## config.mk

```make
export PLATFORM = asap7
export DESIGN_NAME = alu_result_stage
export DESIGN_NICKNAME = d
export VERILOG_FILES = /design/src/rtl/alu_pkg.sv /design/src/rtl/alu_flag_gen.sv /design/src/rtl/alu_result_stage.sv
export SDC_FILE = /design/constraint.sdc
export NUM_CORES = 1
export LEC_CHECK = 0
export BUFFER_PORTS_ARGS = -buffer_cell BUFx2_ASAP7_75t_R
export CAP_MARGIN = 0
export CORE_MARGIN = 1
export CORE_UTILIZATION = 47
export CORNER = TC
export CTS_CLUSTER_DIAMETER = 10
export DETAILED_ROUTE_END_ITERATION = 10
export PLACE_DENSITY = 0.85
export SETUP_SLACK_MARGIN = 30.0
export SLEW_MARGIN = 10
export SYNTH_ARGS = -nofsm -noshare
export SYNTH_HDL_FRONTEND = slang
export SYNTH_SLANG_ARGS = --single-unit
```

## constraint.sdc

```tcl
# times in ps, capacitances in fF
create_clock -name clk_i -period 233 [get_ports clk_i]
set_input_delay 34.95 -clock clk_i [delete_from_list [all_inputs] [get_ports clk_i]]
set_output_delay 34.95 -clock clk_i [all_outputs]
set_load 2 [all_outputs]
```

## src/rtl/alu_pkg.sv

```systemverilog
// Shared types and constants for the ALU result stage.
package alu_pkg;

    localparam int FLAG_BITS = 4;

    // Bit order matches flags_o: {N,Z,C,V}, N in bit 3.
    typedef struct packed {
        logic n;
        logic z;
        logic c;
        logic v;
    } alu_flags_t;

    typedef enum logic [1:0] {
        RS_EMPTY,
        RS_ONE,
        RS_TWO
    } rs_state_t;

endpackage

```

## src/rtl/alu_flag_gen.sv

```systemverilog
// Combinational NZCV derivation from the ALU operands, the result and the overflow flag.
module alu_flag_gen
    import alu_pkg::*;
#(
    parameter int WIDTH = 3
) (
    input  logic             a_msb,
    input  logic             b_msb,
    input  logic             sel,
    input  logic [WIDTH-1:0] res,
    input  logic             v,
    output alu_flags_t       flags
);

    logic b_eff_msb;

    assign b_eff_msb = sel ? ~b_msb : b_msb;

    // Carry into the MSB is a^b^res there, so the carry-out follows from the MSB alone.
    assign flags.n = res[WIDTH-1];
    assign flags.z = (res == '0);
    assign flags.c = (a_msb & b_eff_msb) | ((a_msb | b_eff_msb) & ~res[WIDTH-1]);
    assign flags.v = v;

endmodule

```

## src/rtl/alu_result_stage.sv

```systemverilog
// Registered ALU result stage with a 2-entry skid buffer and NZCV flag capture.
// Optional sticky overflow output enabled by defining ALU_STICKY_OVERFLOW_EN.
module alu_result_stage
    import alu_pkg::*;
#(
    parameter int WIDTH = 3
) (
    input  logic                 clk_i,
    input  logic                 rst_ni,
    input  logic                 valid_i,
    output logic                 ready_o,
    input  logic [WIDTH-1:0]     bus_a_i,
    input  logic [WIDTH-1:0]     bus_b_i,
    input  logic                 select_i,
    input  logic [WIDTH-1:0]     bus_i,
    input  logic                 flag_v_i,
    output logic                 valid_o,
    input  logic                 ready_i,
    output logic [WIDTH-1:0]     bus_o,
    output logic [FLAG_BITS-1:0] flags_o
`ifdef ALU_STICKY_OVERFLOW_EN
    ,
    input  logic                 clr_sticky_i,
    output logic                 sticky_v_o
`endif
);

    if (WIDTH < 2) begin : g_width_check
        $error("alu_result_stage: WIDTH must be at least 2");
    end

    rs_state_t        state, state_nxt;
    logic             accept, produce;
    logic             load_main_in, load_main_skid, load_skid;
    logic [WIDTH-1:0] main_bus, skid_bus;
    alu_flags_t       main_flags, skid_flags, in_flags;

    alu_flag_gen #(.WIDTH(WIDTH)) u_flag_gen (
        .a_msb (bus_a_i[WIDTH-1]),
        .b_msb (bus_b_i[WIDTH-1]),
        .sel   (select_i),
        .res   (bus_i),
        .v     (flag_v_i),
        .flags (in_flags)
    );

    assign accept  = valid_i & ready_o;
    assign produce = valid_o & ready_i;

    always_ff @(posedge clk_i or negedge rst_ni) begin
        if (!rst_ni) begin
            state   <= RS_EMPTY;
            ready_o <= 1'b1;
        end else begin
            state   <= state_nxt;
            ready_o <= (state_nxt != RS_TWO);
        end
    end

    always_comb begin
        state_nxt      = state;
        load_main_in   = 1'b0;
        load_main_skid = 1'b0;
        load_skid      = 1'b0;
        case (state)
            RS_EMPTY: begin
                if (accept) begin
                    state_nxt    = RS_ONE;
                    load_main_in = 1'b1;
                end
            end
            RS_ONE: begin
                if (accept && produce) begin
                    load_main_in = 1'b1;
                end else if (accept) begin
                    state_nxt = RS_TWO;
                    load_skid = 1'b1;
                end else if (produce) begin
                    state_nxt = RS_EMPTY;
                end
            end
            RS_TWO: begin
                // ready_o is low here, so valid_i cannot cause an accept.
                if (produce) begin
                    state_nxt      = RS_ONE;
                    load_main_skid = 1'b1;
                end
            end
            default: state_nxt = RS_EMPTY;
        endcase
    end

    always_ff @(posedge clk_i or negedge rst_ni) begin
        if (!rst_ni) begin
            main_bus   <= '0;
            main_flags <= '0;
            skid_bus   <= '0;
            skid_flags <= '0;
        end else begin
            if (load_main_in) begin
                main_bus   <= bus_i;
                main_flags <= in_flags;
            end else if (load_main_skid) begin
                main_bus   <= skid_bus;
                main_flags <= skid_flags;
            end
            if (load_skid) begin
                skid_bus   <= bus_i;
                skid_flags <= in_flags;
            end else if (load_main_skid) begin
                skid_bus   <= '0;
                skid_flags <= '0;
            end
        end
    end

    assign valid_o = (state != RS_EMPTY);
    assign bus_o   = main_bus;
    assign flags_o = main_flags;

    // Upstream contract: the result on bus_i is the wrapped sum a + b_eff + select.
    // Also the only consumer of the operand bits below the MSB.
    assert property (@(posedge clk_i) disable iff (!rst_ni)
        accept |-> (bus_i == WIDTH'(bus_a_i + (select_i ? ~bus_b_i : bus_b_i) + WIDTH'(select_i))));

`ifdef ALU_STICKY_OVERFLOW_EN
    logic sticky;

    // A set in the same cycle as a clear takes priority.
    always_ff @(posedge clk_i or negedge rst_ni) begin
        if (!rst_ni) begin
            sticky <= 1'b0;
        end else if (produce && main_flags.v) begin
            sticky <= 1'b1;
        end else if (clr_sticky_i) begin
            sticky <= 1'b0;
        end
    end

    assign sticky_v_o = sticky;
`endif

endmodule
```

Yosys cells after proc, flatten, opt, wreduce, memory -nomap -nowiden
Index checks and enable logic that the tools add are counted.
{"block": "word_totals", "register_bits": 17, "in_bits": 15, "out_inout_bits": 9, "wordCells": 51}
{"block": "classes", "n_eq_ne": 3, "muxes": 22, "bitwise": 8, "n_reduce_logical": 6}
{"op": "two-way mux 4 bit", "count": 4}
{"op": "two-way mux 3 bit", "count": 4}
{"op": "two-way mux 2 bit", "count": 5}
{"op": "two-way mux 1 bit", "count": 7}
{"op": "case mux 2 bit (3 select lines)", "count": 1}
{"op": "nonzero test 2 bit", "count": 3}
{"op": "bitwise AND 1 bit", "count": 4}
{"op": "zero test 3 bit", "count": 1}
{"op": "== test 2 x 1 -> 1 bit, second input constant", "count": 1}
{"op": "== test 2 bit, second input constant", "count": 1}
{"op": "zero test 2 bit", "count": 1}
{"op": "inequality test 2 bit, second input constant", "count": 1}
{"op": "inverter 1 bit", "count": 2}
{"op": "OR 1 bit", "count": 2}
{"op": "case mux 1 bit (2 select lines)", "count": 1}
{"op": "logical AND 1 bit", "count": 1}

Logic depth before layout (Yosys ltp)
Gate-level depths: netlist of the first run.
{"block": "logic_depth", "ltp_word": 7, "depth_mapped": 6, "ltp_nobuf": 4}

Modules after synthesis
A second synthesis of the first run with hierarchy kept.
{"block": "hier_totals", "cells_unflattened": 87, "hier_area_um2": 13.691}
{"mod": "alu_result_stage", "instances": 1, "cells_per_inst": 80, "area_per_inst_um2": 13.064, "seq_area_each_um2": 6.444}
{"mod": "alu_flag_gen", "instances": 1, "cells_per_inst": 7, "area_per_inst_um2": 0.627, "seq_area_each_um2": 0.000}

Least setup slack after synthesis of the first run
OpenSTA, ideal clock, no wires.
{"block": "synth_timing", "path_type": "flip-flop to flip-flop", "start": "register state[0]", "end": "register skid_flags[2] (netlist bit)", "setup_ps": 18.8, "t_arrival_ps": 217.5, "t_required_ps": 214.2, "path_slack_ps": -3.3, "stages_incl_launch_ff": 7, "path_buffers": 2, "period_less_slack_ps": 236.3, "path_cell_list": "DFFASRHQNx1 BUFx6f OR2x2 OR4x2 BUFx6f OAI21x1 OA21x2"}
{"block": "synth_via", "elab_chain_cells": 6, "elab_cells_between_ends": 11, "classes_between": "eq/ne: 2; mux: 5; bitwise: 1; reduce/logical: 3"}
{"element": "from (decl)", "line_no": "alu_result_stage.sv:32", "text": "rs_state_t state, state_nxt;"}
{"element": "from (signal assigned)", "line_no": "alu_result_stage.sv:55", "text": "state <= state_nxt;"}
{"element": "nonzero test 2 bit", "line_no": "alu_result_stage.sv:117", "text": "assign valid_o = (state != RS_EMPTY);"}
{"element": "bitwise AND 1 bit", "line_no": "alu_result_stage.sv:48", "text": "assign produce = valid_o & ready_i;"}
{"element": "logical AND 1 bit", "line_no": "alu_result_stage.sv:73", "text": "if (accept && produce) begin"}
{"element": "two-way mux 1 bit", "line_no": "alu_result_stage.sv:73"}
{"element": "two-way mux 1 bit", "line_no": "alu_result_stage.sv:65", "text": "case (state)"}
{"element": "two-way mux 4 bit or nonzero test 2 bit (tied branches)"}
{"element": "to (signal assigned)", "line_no": "alu_result_stage.sv:109", "text": "skid_flags <= in_flags;"}
{"element": "to (decl)", "line_no": "alu_result_stage.sv:36", "text": "alu_flags_t main_flags, skid_flags, in_flags;"}
Parallel ways exist; a longest one is shown, timed or not.
A chain may end at the register's enable or synchronous reset.

Worst setup path after layout of the first run
Same ends and word-level chain as after synthesis.

==> summary.txt, run 1 <==
Cells and area
  • Ant diodes: 0
  • Synth-to-Final Area Change: 36.0%
  • Share of cells above drive strength 1: 42.9%
  • Commonest non-fill, non-tap cell in the layout: BUFx2
  • Design Area, Final: 15.6 um^2
  • Commonest non-fill, non-tap cells in the layout: 22 x BUFx2, 15 x DFFASRHQNx1, 15 x TIEHIx1, 11 x INVx1, 9 x BUFx3
  • Final net count: 135

Power and ir drop
  • Internal power: 0.000255 W
  • PnR Total Power: 0.000390 W
  • Register share of total power: 38.6%
  • Comb pwr share: 47.0%
  • Max VDD drop: 0.00912 V
  • Psw: 0.000135 W
  • Pleak: 10.5 nW
  • P per Cell Area: 25,000 mW/mm^2
  • Sw Ratio: 34.6%
  • Clock power frac: 14.5%

STA
  • Fin. max-slew vios: 0
  • RSZ-0062 raised after global routing: true
  • Slew @ Worst Pin: 64.9 ps
  • Post-route minimum period: 213 ps
  • Achievable Freq: 4690 MHz
  • Tcrit/Tclk final: 91.5%
  • Clk_skew: 2.56 ps
  • Setup violators final: 0
  • Final Hold Fails: 0
  • Worst slew margin: 79.7%

Routing
  • Via density: 5.42
  • Vias: 840
  • DRT iter0 DRCs: 27
  • Iteration count of the initial detailed-routing pass: 3
  • DRT Wirelength: 214 um
  • Post-route ant nets: 0
  • DR DRC count: 0
  • DR WL/cell: 1.38 um

Logic synthesis
  • Seq/Total Area, Yosys: 49.5%
  • Yosys cell types: 24
  • Synthesized area per cell: 0.153 um^2
  • Post-Syn Area: 11.5 um^2
  • Mapped Cells: 75
  • Warnings from Yosys: 1
  • Synth Register Bits: 15

Die
  • Core area: 23.9 um^2
  • Full die area: 48.2 um^2
  • Die height: 6.94 um
  • Die W: 6.94 um
  • Initial core utilization: 48.1%
  • Row cnt: 18
  • I/O pins: 24

GRT
  • All-layer global routing usage: 5.79%
  • Vias in the first global route: 842
  • Largest net degree at the start of global routing: 16
  • Gr ovfl total: 0
  • First-pass GRT wire length: 353 um

CTS
  • Clock tree buffer depth: 2
  • H-tree Lvls: 1
  • Clock root buffer master: BUFx2
  • CTS tree: built
  • CTS Buf Count: 3
  • Clock transition at path regs: 28 ps
  • # clock sinks: 15
  • Worst-Skew Late Latency: 44 ps

Placement
  • Final HPWL DP: 159 um
  • Placed Area: 14.6 um^2
  • Port Buf Inserts: 19
  • Gp weighted congestion: 0.469

Setup path
  • CP arrival: 241 ps
  • CP Class: flip-flop to flip-flop
  • WP data required: 261 ps
  • Startpoint Class: flip-flop
  • R2r endpoint: skid_flags[2]
  • Crit path from: state[0]
  • Reg2reg path depth: 4
  • FF-to-FF Start: state[0]
  • Worst-path fanout max: 7
  • CP Capture Type: flip-flop
  • Register-to-register setup slack: 20 ps

Flow run
  • Maximum Capacitance Violations: 0

Status
  • Status: finished, final reports clean

Worst hold path
  • HP Class: primary input to asynchronous set/reset pin
==> critical path, cell delays in order, from the launching register on <==
cell and delay (ps):
DFFASRHQNx1 65, OR2x2 29, OR4x2 65, OAI21x1 14
OA21x2 24
==> repair_timing <==
action	4_1_cts	5_1_grt
endpoints found under the hold margin	14	0
gates resized for setup	3	3
cloned	1	0
hold buffers	1	0
pin swaps	3	4
endpoints found under the setup margin	15	16
setup buffers	2	1
==> layout make-up <==
class,instances,area (um^2)
tie cells,15,0.656
multi-input cells,44,4.96
flip-flops and latches,15,5.69
repair buffers,29,2.32
inverters,12,0.539
clock buffers,4,0.423
fillers,133,8.25
well taps,36,1.05
==> Yosys cell counts, drive strengths merged <==
cell type	count	area share (%)
BUF	4	4.4
OR2	1	0.76
AND3	1	0.76
XNOR2	1	1.4
OAI22	1	1.3
AOI21	1	1.0
NAND2	3	2.3
OR4	2	1.9
DFFASRHQN	15	49
OR3	1	0.76
AND4	2	2.0
AND2	1	0.76
OAI21	6	6.1
XOR2	1	1.4
INV	12	4.6
TIEHI	1	0.38
NAND3	1	1.4
OA21	7	6.2
AO21	3	2.3
MAJ	1	1.1
NOR2	6	4.6
AO221	4	5.1
==> state kept, by name, summed over array words and instances, names as in the netlist <==
signal      cells
bus_o           2
flags_o         4
ready_o         1
skid_bus        2
skid_flags      4
state           2
==> layer usage <==
layer,GRT usage [%],vias to the layer above,routed length (um)
M6,0,0,0
M4,2.30,16,21
M7,0,-,0
M2,10.8,447,67
M1,-,326,-
M5,3.30,0,12
M3,12.1,51,113
==> kinds of logic (layout without fill, tap and decap cells) <==
group                    count (synthesis)  after routing  share of synthesized area (%)
XOR/XNOR                                 2              2                           2.79
flip-flops                              15             15                           49.5
AND/OR/NAND/NOR                         18             19                           15.2
adder cells (fa/ha/maj)                  1              1                           1.14
buffers and inverters                   16             45                           9.01
other                                    1             15                          0.381
AO/OA/AOI/OAI                           22             22                           22.0
==> power by group through the flow <==
stage	registers [W]	logic [W]	clock network (W)
floorplan	0.000150	0.000131	0
global placement	0.000152	0.000165	0
detailed placement	0.000152	0.000168	0
CTS	0.000150	0.000180	0.0000574
global route	0.000153	0.000192	0.0000601
finish	0.000150	0.000183	0.0000564
==> metrics by stage <==
stage	hold WS, ps	util [%]	cells	setup WS [ps]	TNS [ps]
after floorplan	8.28	-	89	-2.12	-8.19
after global placement	43.8	60.9	146	13.4	0
after detailed placement	44.4	60.9	146	11.5	0
after CTS	5.80	64.5	154	19.3	0
after global routing	4.53	65.4	155	13.8	0
final	5.61	65.4	155	19.9	0
==> worst max path at each step <==
stage,slack [ps],end
6_report,20,skid_flags[2]
5_1_grt,14,skid_flags[2]
4_1_cts,19,skid_flags[3]
3_5_place_dp,12,flags_o[3]
3_3_place_gp,13,flags_o[3]
2_1_floorplan,-2,skid_flags[2]
Power figures use the tool's default switching activity.
==> inputs of run 2 (changes only) <==
Settings changed: CTS_CLUSTER_SIZE set to 12, REMOVE_ABC_BUFFERS set to 1.
==> summary.txt, run 2 (synthesis results as in run 1) <==
Setup path
  • WP data required: 260 ps (was 261 ps)
  • Worst-path fanout max: 13 (was 7)
  • CP arrival: 254 ps (was 241 ps)
  • Register-to-register setup slack: 6 ps (was 20 ps)
  • CP Class: flip-flop to flip-flop (unchanged)
  • Startpoint Class: flip-flop (unchanged)
  • CP Capture Type: flip-flop (unchanged)

GRT
  • First-pass GRT wire length: 349 um (was 353 um)
  • Largest net degree at the start of global routing: 16 (unchanged)
  • Vias in the first global route: 842 (unchanged)
  • All-layer global routing usage: 5.69% (was 5.79%)
  • Gr ovfl total: 0 (unchanged)

Routing
  • Vias: 854 (was 840)
  • DR DRC count: 0 (unchanged)
  • Wire length on M4: 21 um (unchanged)
  • DR WL/cell: 1.37 um (was 1.38 um)
  • DRT Wirelength: 213 um (was 214 um)
  • Via density: 5.51 (was 5.42)
  • M3 Wirelength: 105 um (was 113 um)
  • DRT iter0 DRCs: 27 (unchanged)
  • Post-route ant nets: 0 (unchanged)
  • M2 Wirelength: 74 um (was 67 um)
  • Iteration count of the initial detailed-routing pass: 2 (was 3)

Cells and area
  • Commonest non-fill, non-tap cells in the layout: 23 x BUFx2, 15 x DFFASRHQNx1, 15 x TIEHIx1, 11 x INVx1, 9 x BUFx3 (was 22 x BUFx2, 15 x DFFASRHQNx1, 15 x TIEHIx1, 11 x INVx1, 9 x BUFx3)
  • # fillers: 132 (was 133)
  • Commonest non-fill, non-tap cell in the layout: BUFx2 (unchanged)
  • Share of cells above drive strength 1: 44.5% (was 42.9%)
  • Ant diodes: 0 (unchanged)
  • Synth-to-Final Area Change: 37.3% (was 36.0%)
  • Finished Core Util: 66.1% (was 65.4%)
  • Final net count: 135 (unchanged)
  • Area of the multi-input gates: 5.09 um^2 (was 4.96 um^2)
  • FF+latch area: 5.69 um^2 (unchanged)
  • Design Area, Final: 15.8 um^2 (was 15.6 um^2)

STA
  • Final Hold Fails: 0 (unchanged)
  • Worst slew margin: 79.7% (about the same)
  • Slew @ Worst Pin: 65.1 ps (was 64.9 ps)
  • Post-Route Setup TNS: 0 ps (unchanged)
  • Fin. max-slew vios: 0 (unchanged)
  • Achievable Freq: 4410 MHz (was 4690 MHz)
  • Fin Hold WS: 6.93 ps (was 5.61 ps)
  • Setup ws final: 6.32 ps (was 19.9 ps)
  • Post-route minimum period: 227 ps (was 213 ps)
  • RSZ-0062 raised after global routing: true (unchanged)
  • Tcrit/Tclk final: 97.3% (was 91.5%)
  • Setup violators final: 0 (unchanged)
  • Clk_skew: 2.93 ps (was 2.56 ps)

Power and ir drop
  • Max VDD drop: 0.00806 V (was 0.00912 V)
  • Pleak: 10.8 nW (was 10.5 nW)
  • P per Cell Area: 24,300 mW/mm^2 (was 25,000 mW/mm^2)

CTS
  • Clock tree buffer depth: 2 (unchanged)
  • # clock sinks: 15 (unchanged)
  • Worst-Skew Late Latency: 43 ps (was 44 ps)
  • Clock transition at path regs: 27 ps (was 28 ps)
  • CTS Buf Count: 3 (unchanged)
  • Clock root buffer master: BUFx2 (unchanged)
  • CTS tree: built (unchanged)
  • H-tree Lvls: 1 (unchanged)

Die
  • Row cnt: 18 (unchanged)
  • Initial core utilization: 48.1% (unchanged)
  • Core area: 23.9 um^2 (unchanged)
  • I/O pins: 24 (unchanged)
  • Full die area: 48.2 um^2 (unchanged)
  • Die W: 6.94 um (unchanged)
  • Die height: 6.94 um (unchanged)

Placement
  • Port Buf Inserts: 19 (unchanged)
  • Placed Area: 14.6 um^2 (unchanged)
  • Final HPWL DP: 155 um (was 159 um)
  • Gp weighted congestion: 0.458 (was 0.469)
  • Placement Setup Slack: 3.24 ps (was 11.5 ps)

Status
  • Status: finished, final reports clean (unchanged)

Flow run
  • Maximum Capacitance Violations: 0 (unchanged)

Worst hold path
  • HP Class: primary input to asynchronous set/reset pin (unchanged)
## run 2: cell count changes in the layout (fill, tap and decap cells not counted), sizes merged
cell,before,now
BUF,33,34
OR4,3,2
## run 2: final timing paths
check / to / start / cells past startpoint
setup / recovery: skid_flags[0] / state[0] / 5
hold reg to reg: flags_o[2] / flags_o[2] / 2
min in group clk_i: skid_flags[0] / flag_v_i / 2
max in group asynchronous: ready_o / rst_ni / 2
setup reg to reg: skid_flags[0] / state[0] / 5
hold / removal: state[1] / rst_ni / 2
## run 2: routing by layer
| metal | track usage, % | vias to the layer above | part of all wire [%] |
|---|---|---|---|
| M1 | - | 323 | - |
| M2 | 11.3 | 446 | 35 |
| M3 | 11.6 | 70 | 49 |
| M4 | 2.04 | 15 | 9.9 |
| M5 | 3.04 | 0 | 5.6 |
| M6 | 0 | 0 | 0 |
| M7 | 0 | - | 0 |
## run 2: power by group
group | total [W] | internal (W) | leakage (nW) | switching (W)
sequential | 0.000151 | 0.000127 | 2.65 | 0.0000238
combinational | 0.000191 | 0.000102 | 7.84 | 0.0000892
clock | 0.0000416 | 0.0000175 | 0.273 | 0.0000241
total | 0.000384 | 0.000246 | 10.8 | 0.000137
## run 2: layout make-up
class	count	area share, %
Sequential cell	15	36.0
Tap cell	36	6.65
Inverter	12	3.42
Tie cell	15	4.16
Timing Repair Buffer	30	15.6
Clock buffer	4	1.85
Multi-Input combinational cell	43	32.3
## run 2: per-stage QoR
stage	power [W]	std cells
final	0.000384	155
after global routing	0.000395	155
after CTS	0.000377	154
after detailed placement	0.000325	146
after global placement	0.000322	146
after floorplan	0.000268	85
## run 2: worst max-delay path, cell delays in order (launching register included)
cell         delay, ps
DFFASRHQNx1         71
OR2x2               31
OR4x2               46
BUFx6f              26
OAI21x1             11
OA21x2              24
## run 2: repair_timing
item / 4_1_cts / 5_1_grt
hold endpoints to repair: 14 / 0
resized for setup: 5 / 3
endpoints found under the setup margin: 16 / 16
hold buffers: 1 / 0
setup buffers: 3 / 1
pin swaps: 2 / 1
==> inputs of run 3 (changes only) <==
Settings changed: ABC_AREA set to 1, CORE_UTILIZATION 47 to 48.
==> summary.txt, run 3 <==
STA
  • Setup violators final: 0 (unchanged)
  • Post-route minimum period: 211 ps (was 227 ps)
  • Worst slew margin: 77.2% (was 79.7%)
  • Clk_skew: 1.85 ps (was 2.93 ps)
  • RSZ-0062 raised after global routing: true (unchanged)
  • Post-Route Setup TNS: 0 ps (unchanged)
  • Tcrit/Tclk final: 90.5% (was 97.3%)
  • Achievable Freq: 4740 MHz (was 4410 MHz)
  • Slew @ Worst Pin: 73.1 ps (was 65.1 ps)
  • Fin Hold WS: 6.08 ps (was 6.93 ps)
  • Final Hold Fails: 0 (unchanged)
  • Fin. max-slew vios: 0 (unchanged)

Die
  • Row cnt: 19 (was 18)
  • Full die area: 52.3 um^2 (was 48.2 um^2)
  • Core area: 26.6 um^2 (was 23.9 um^2)
  • Die W: 7.23 um (was 6.94 um)
  • Die height: 7.23 um (was 6.94 um)
  • I/O pins: 24 (unchanged)
  • Initial core utilization: 49.5% (was 48.1%)

Cells and area
  • Commonest non-fill, non-tap cells in the layout: 22 x INVx1, 22 x BUFx2, 15 x DFFASRHQNx1, 15 x TIEHIx1, 10 x NAND2x2 (was 23 x BUFx2, 15 x DFFASRHQNx1, 15 x TIEHIx1, 11 x INVx1, 9 x BUFx3)
  • Synth-to-Final Area Change: 32.3% (was 37.3%)
  • FF+latch area: 5.69 um^2 (unchanged)
  • # fillers: 144 (was 132)
  • Final net count: 150 (was 135)
  • Area of the multi-input gates: 5.98 um^2 (was 5.09 um^2)
  • Share of cells above drive strength 1: 40.3% (was 44.5%)
  • Design Area, Final: 17.4 um^2 (was 15.8 um^2)
  • Ant diodes: 0 (unchanged)

Power and ir drop
  • P per Cell Area: 20,600 mW/mm^2 (was 24,300 mW/mm^2)
  • Max VDD drop: 0.0101 V (was 0.00806 V)
  • PnR Total Power: 0.000358 W (was 0.000384 W)
  • Pleak: 11.4 nW (was 10.8 nW)

Routing
  • DRT Wirelength: 203 um (was 213 um)
  • Iteration count of the initial detailed-routing pass: 2 (unchanged)
  • Via density: 5.01 (was 5.51)
  • DR DRC count: 0 (unchanged)
  • DR WL/cell: 1.18 um (was 1.37 um)
  • Post-route ant nets: 0 (unchanged)
  • Vias: 861 (was 854)
  • DRT iter0 DRCs: 5 (was 27)

CTS
  • CTS Buf Count: 3 (unchanged)
  • H-tree Lvls: 1 (unchanged)
  • Clock tree buffer depth: 2 (unchanged)
  • Worst-Skew Late Latency: 43 ps (about the same)
  • Clock root buffer master: BUFx2 (unchanged)
  • CTS tree: built (unchanged)
  • Clock transition at path regs: 29 ps (was 27 ps)
  • # clock sinks: 15 (unchanged)

Logic synthesis
  • Synthesized area per cell: 0.145 um^2 (was 0.153 um^2)
  • Largest family of logic cells by synthesized area: simple AND/OR/NAND/NOR gates (was compound AO/OA/AOI/OAI gates)
  • Top_reg_cell synth: DFFASRHQNx1 (unchanged)
  • Warnings from Yosys: 1 (unchanged)
  • Synth Register Bits: 15 (unchanged)
  • Share of synthesized flip-flops with an asynchronous set or reset: 100% (unchanged)
  • XOR/XNOR share of the synthesized area: 2.44% (was 2.79%)
  • Area leader, netlist: DFFASRHQNx1 (unchanged)
  • Seq/Total Area, Yosys: 43.2% (was 49.5%)
  • Most instantiated library cell after synthesis: INVx1 (was DFFASRHQNx1)
  • Compound-Gate Fraction of Synth Area: 19.2% (was 22.0%)
  • Area share of the leading cell type in the synthesized netlist: 43.2% (was 49.5%)
  • Mapped Cells: 91 (was 75)
  • Post-Syn Area: 13.2 um^2 (was 11.5 um^2)
  • Simple-gate share of the synthesized area: 22.9% (was 15.2%)
  • Adder-Cell Fraction of Synth Area: 0% (was 1.14%)
  • Commonest cells in the netlist: 22 x INVx1, 15 x DFFASRHQNx1, 8 x NAND2x2, 7 x NAND2x1, 6 x OAI22x1 (was 15 x DFFASRHQNx1, 12 x INVx1, 7 x OA21x2, 6 x NOR2x1, 6 x OAI21x1)
  • Top cells by area, synth: DFFASRHQNx1 43%, NAND2x2 8.9%, INVx1 7.3% (was DFFASRHQNx1 49%, OA21x2 6.2%, OAI21x1 6.1%)
  • Yosys cell types: 21 (was 24)

Setup path
  • CP max stage delay: 68 ps (was 71 ps)
  • Worst-path fanout max: 7 (was 13)
  • CP Class: flip-flop to flip-flop (unchanged)
  • Most used cell, CP: NOR2x2
  • CP arrival: 239 ps (was 254 ps)
  • CP Capture Type: flip-flop (unchanged)
  • Worst path slowest cell: DFFASRHQNx1 (unchanged)
  • Startpoint Class: flip-flop (unchanged)
  • WP data required: 261 ps (was 260 ps)
  • Crit-path cells: BUFx6f > OAI21x1 > NOR2x2 > NOR2x2 > NAND2x1 > NAND2x2 (was OR2x2 > OR4x2 > BUFx6f > OAI21x1 > OA21x2)

Placement
  • Placed Area: 16.3 um^2 (was 14.6 um^2)
  • Port Buf Inserts: 19 (unchanged)
  • Final HPWL DP: 172 um (was 155 um)
  • Gp weighted congestion: 0.458 (about the same)

GRT
  • All-layer global routing usage: 5.68% (was 5.69%)
  • Vias in the first global route: 911 (was 842)
  • First-pass GRT wire length: 375 um (was 349 um)
  • Gr ovfl total: 0 (unchanged)
  • Largest net degree at the start of global routing: 16 (unchanged)

Worst hold path
  • HP Class: primary input to asynchronous set/reset pin (unchanged)

Flow run
  • Maximum Capacitance Violations: 0 (unchanged)

Status
  • Status: finished, final reports clean (unchanged)
run 3: cell types whose count changed after synthesis, sizes merged, moves of 3 or more:
cell	delta
OA21	-6
NAND2	+12
OAI22	+5
INV	+16
AO21	-3
AO221	-4
AOI22	+5
run 3: logic make-up (layout without fill, tap and decap cells):
logic type,after synthesis,after routing
flip-flops,15,15
buffers and inverters,30,59
XOR/XNOR,2,2
AND/OR/NAND/NOR,24,24
AO/OA/AOI/OAI,19,19
other,1,15
run 3: worst max-delay path, delay by kind of cell (launching register included):
family / cells / cell delay (ps)
AOI/OAI and AO/OA: 1 / 18
buffers and inverters: 1 / 27
DFF: 1 / 68
and+or+nand+nor: 4 / 80
run 3: report_power, final:
part	switching [W]	internal (W)
Combinational	0.000101	0.0000698
Sequential	0.0000176	0.000113
Clock	0.0000254	0.0000312
Total	0.000144	0.000214
run 3: through the flow:
step / worst slack [ps] / utilization [%] / std cells
5_1_grt: 14.8 / 65.4 / 172
4_1_cts: 19.0 / 64.8 / 171
3_3_place_gp: 10.4 / 61.3 / 163
3_5_place_dp: 6.44 / 61.3 / 163
6_report: 22.1 / 65.4 / 172
2_1_floorplan: 4.95 / - / 103
run 3: path summary, 6_finish.rpt:
path                                     from       endpoint  slack [ps]  cells after the start
worst min register to register  skid_flags[0]  skid_flags[0]          55                      1
worst max register to register       state[0]       bus_o[1]          22                      6
worst min-delay path                   rst_ni     flags_o[3]           6                      2
worst max-delay path                 state[0]       bus_o[1]          22                      6
min in group clk_i                   flag_v_i  skid_flags[0]           8                      3
max in group asynchronous              rst_ni        ready_o         182                      2
run 3: repair_timing:
action | CTS | global route
endpoints found under the hold margin | 14 | 0
setup endpoints to repair | 15 | 9
hold buffers | 1 | 0
cloned | 0 | 0
pin swaps | 5 | 2
resized for setup | 1 | 2
setup buffers | 3 | 1
run 3: per-layer routing:
metal	up-vias	routed length [um]	global-route usage [%]
M5	0	13	2.57
M7	-	0	0
M2	460	72	11.6
M6	0	0	0
M1	344	-	-
M3	40	103	11.8
M4	17	13	1.87
run 3: cell type report:
type                            count  area share [%]
Timing Repair Buffer               27            12.7
Sequential cell                    15            32.7
Clock buffer                        4            2.43
Inverter                           28            7.71
Tie cell                           15            3.77
Tap cell                           38            6.37
Multi-Input combinational cell     45            34.4
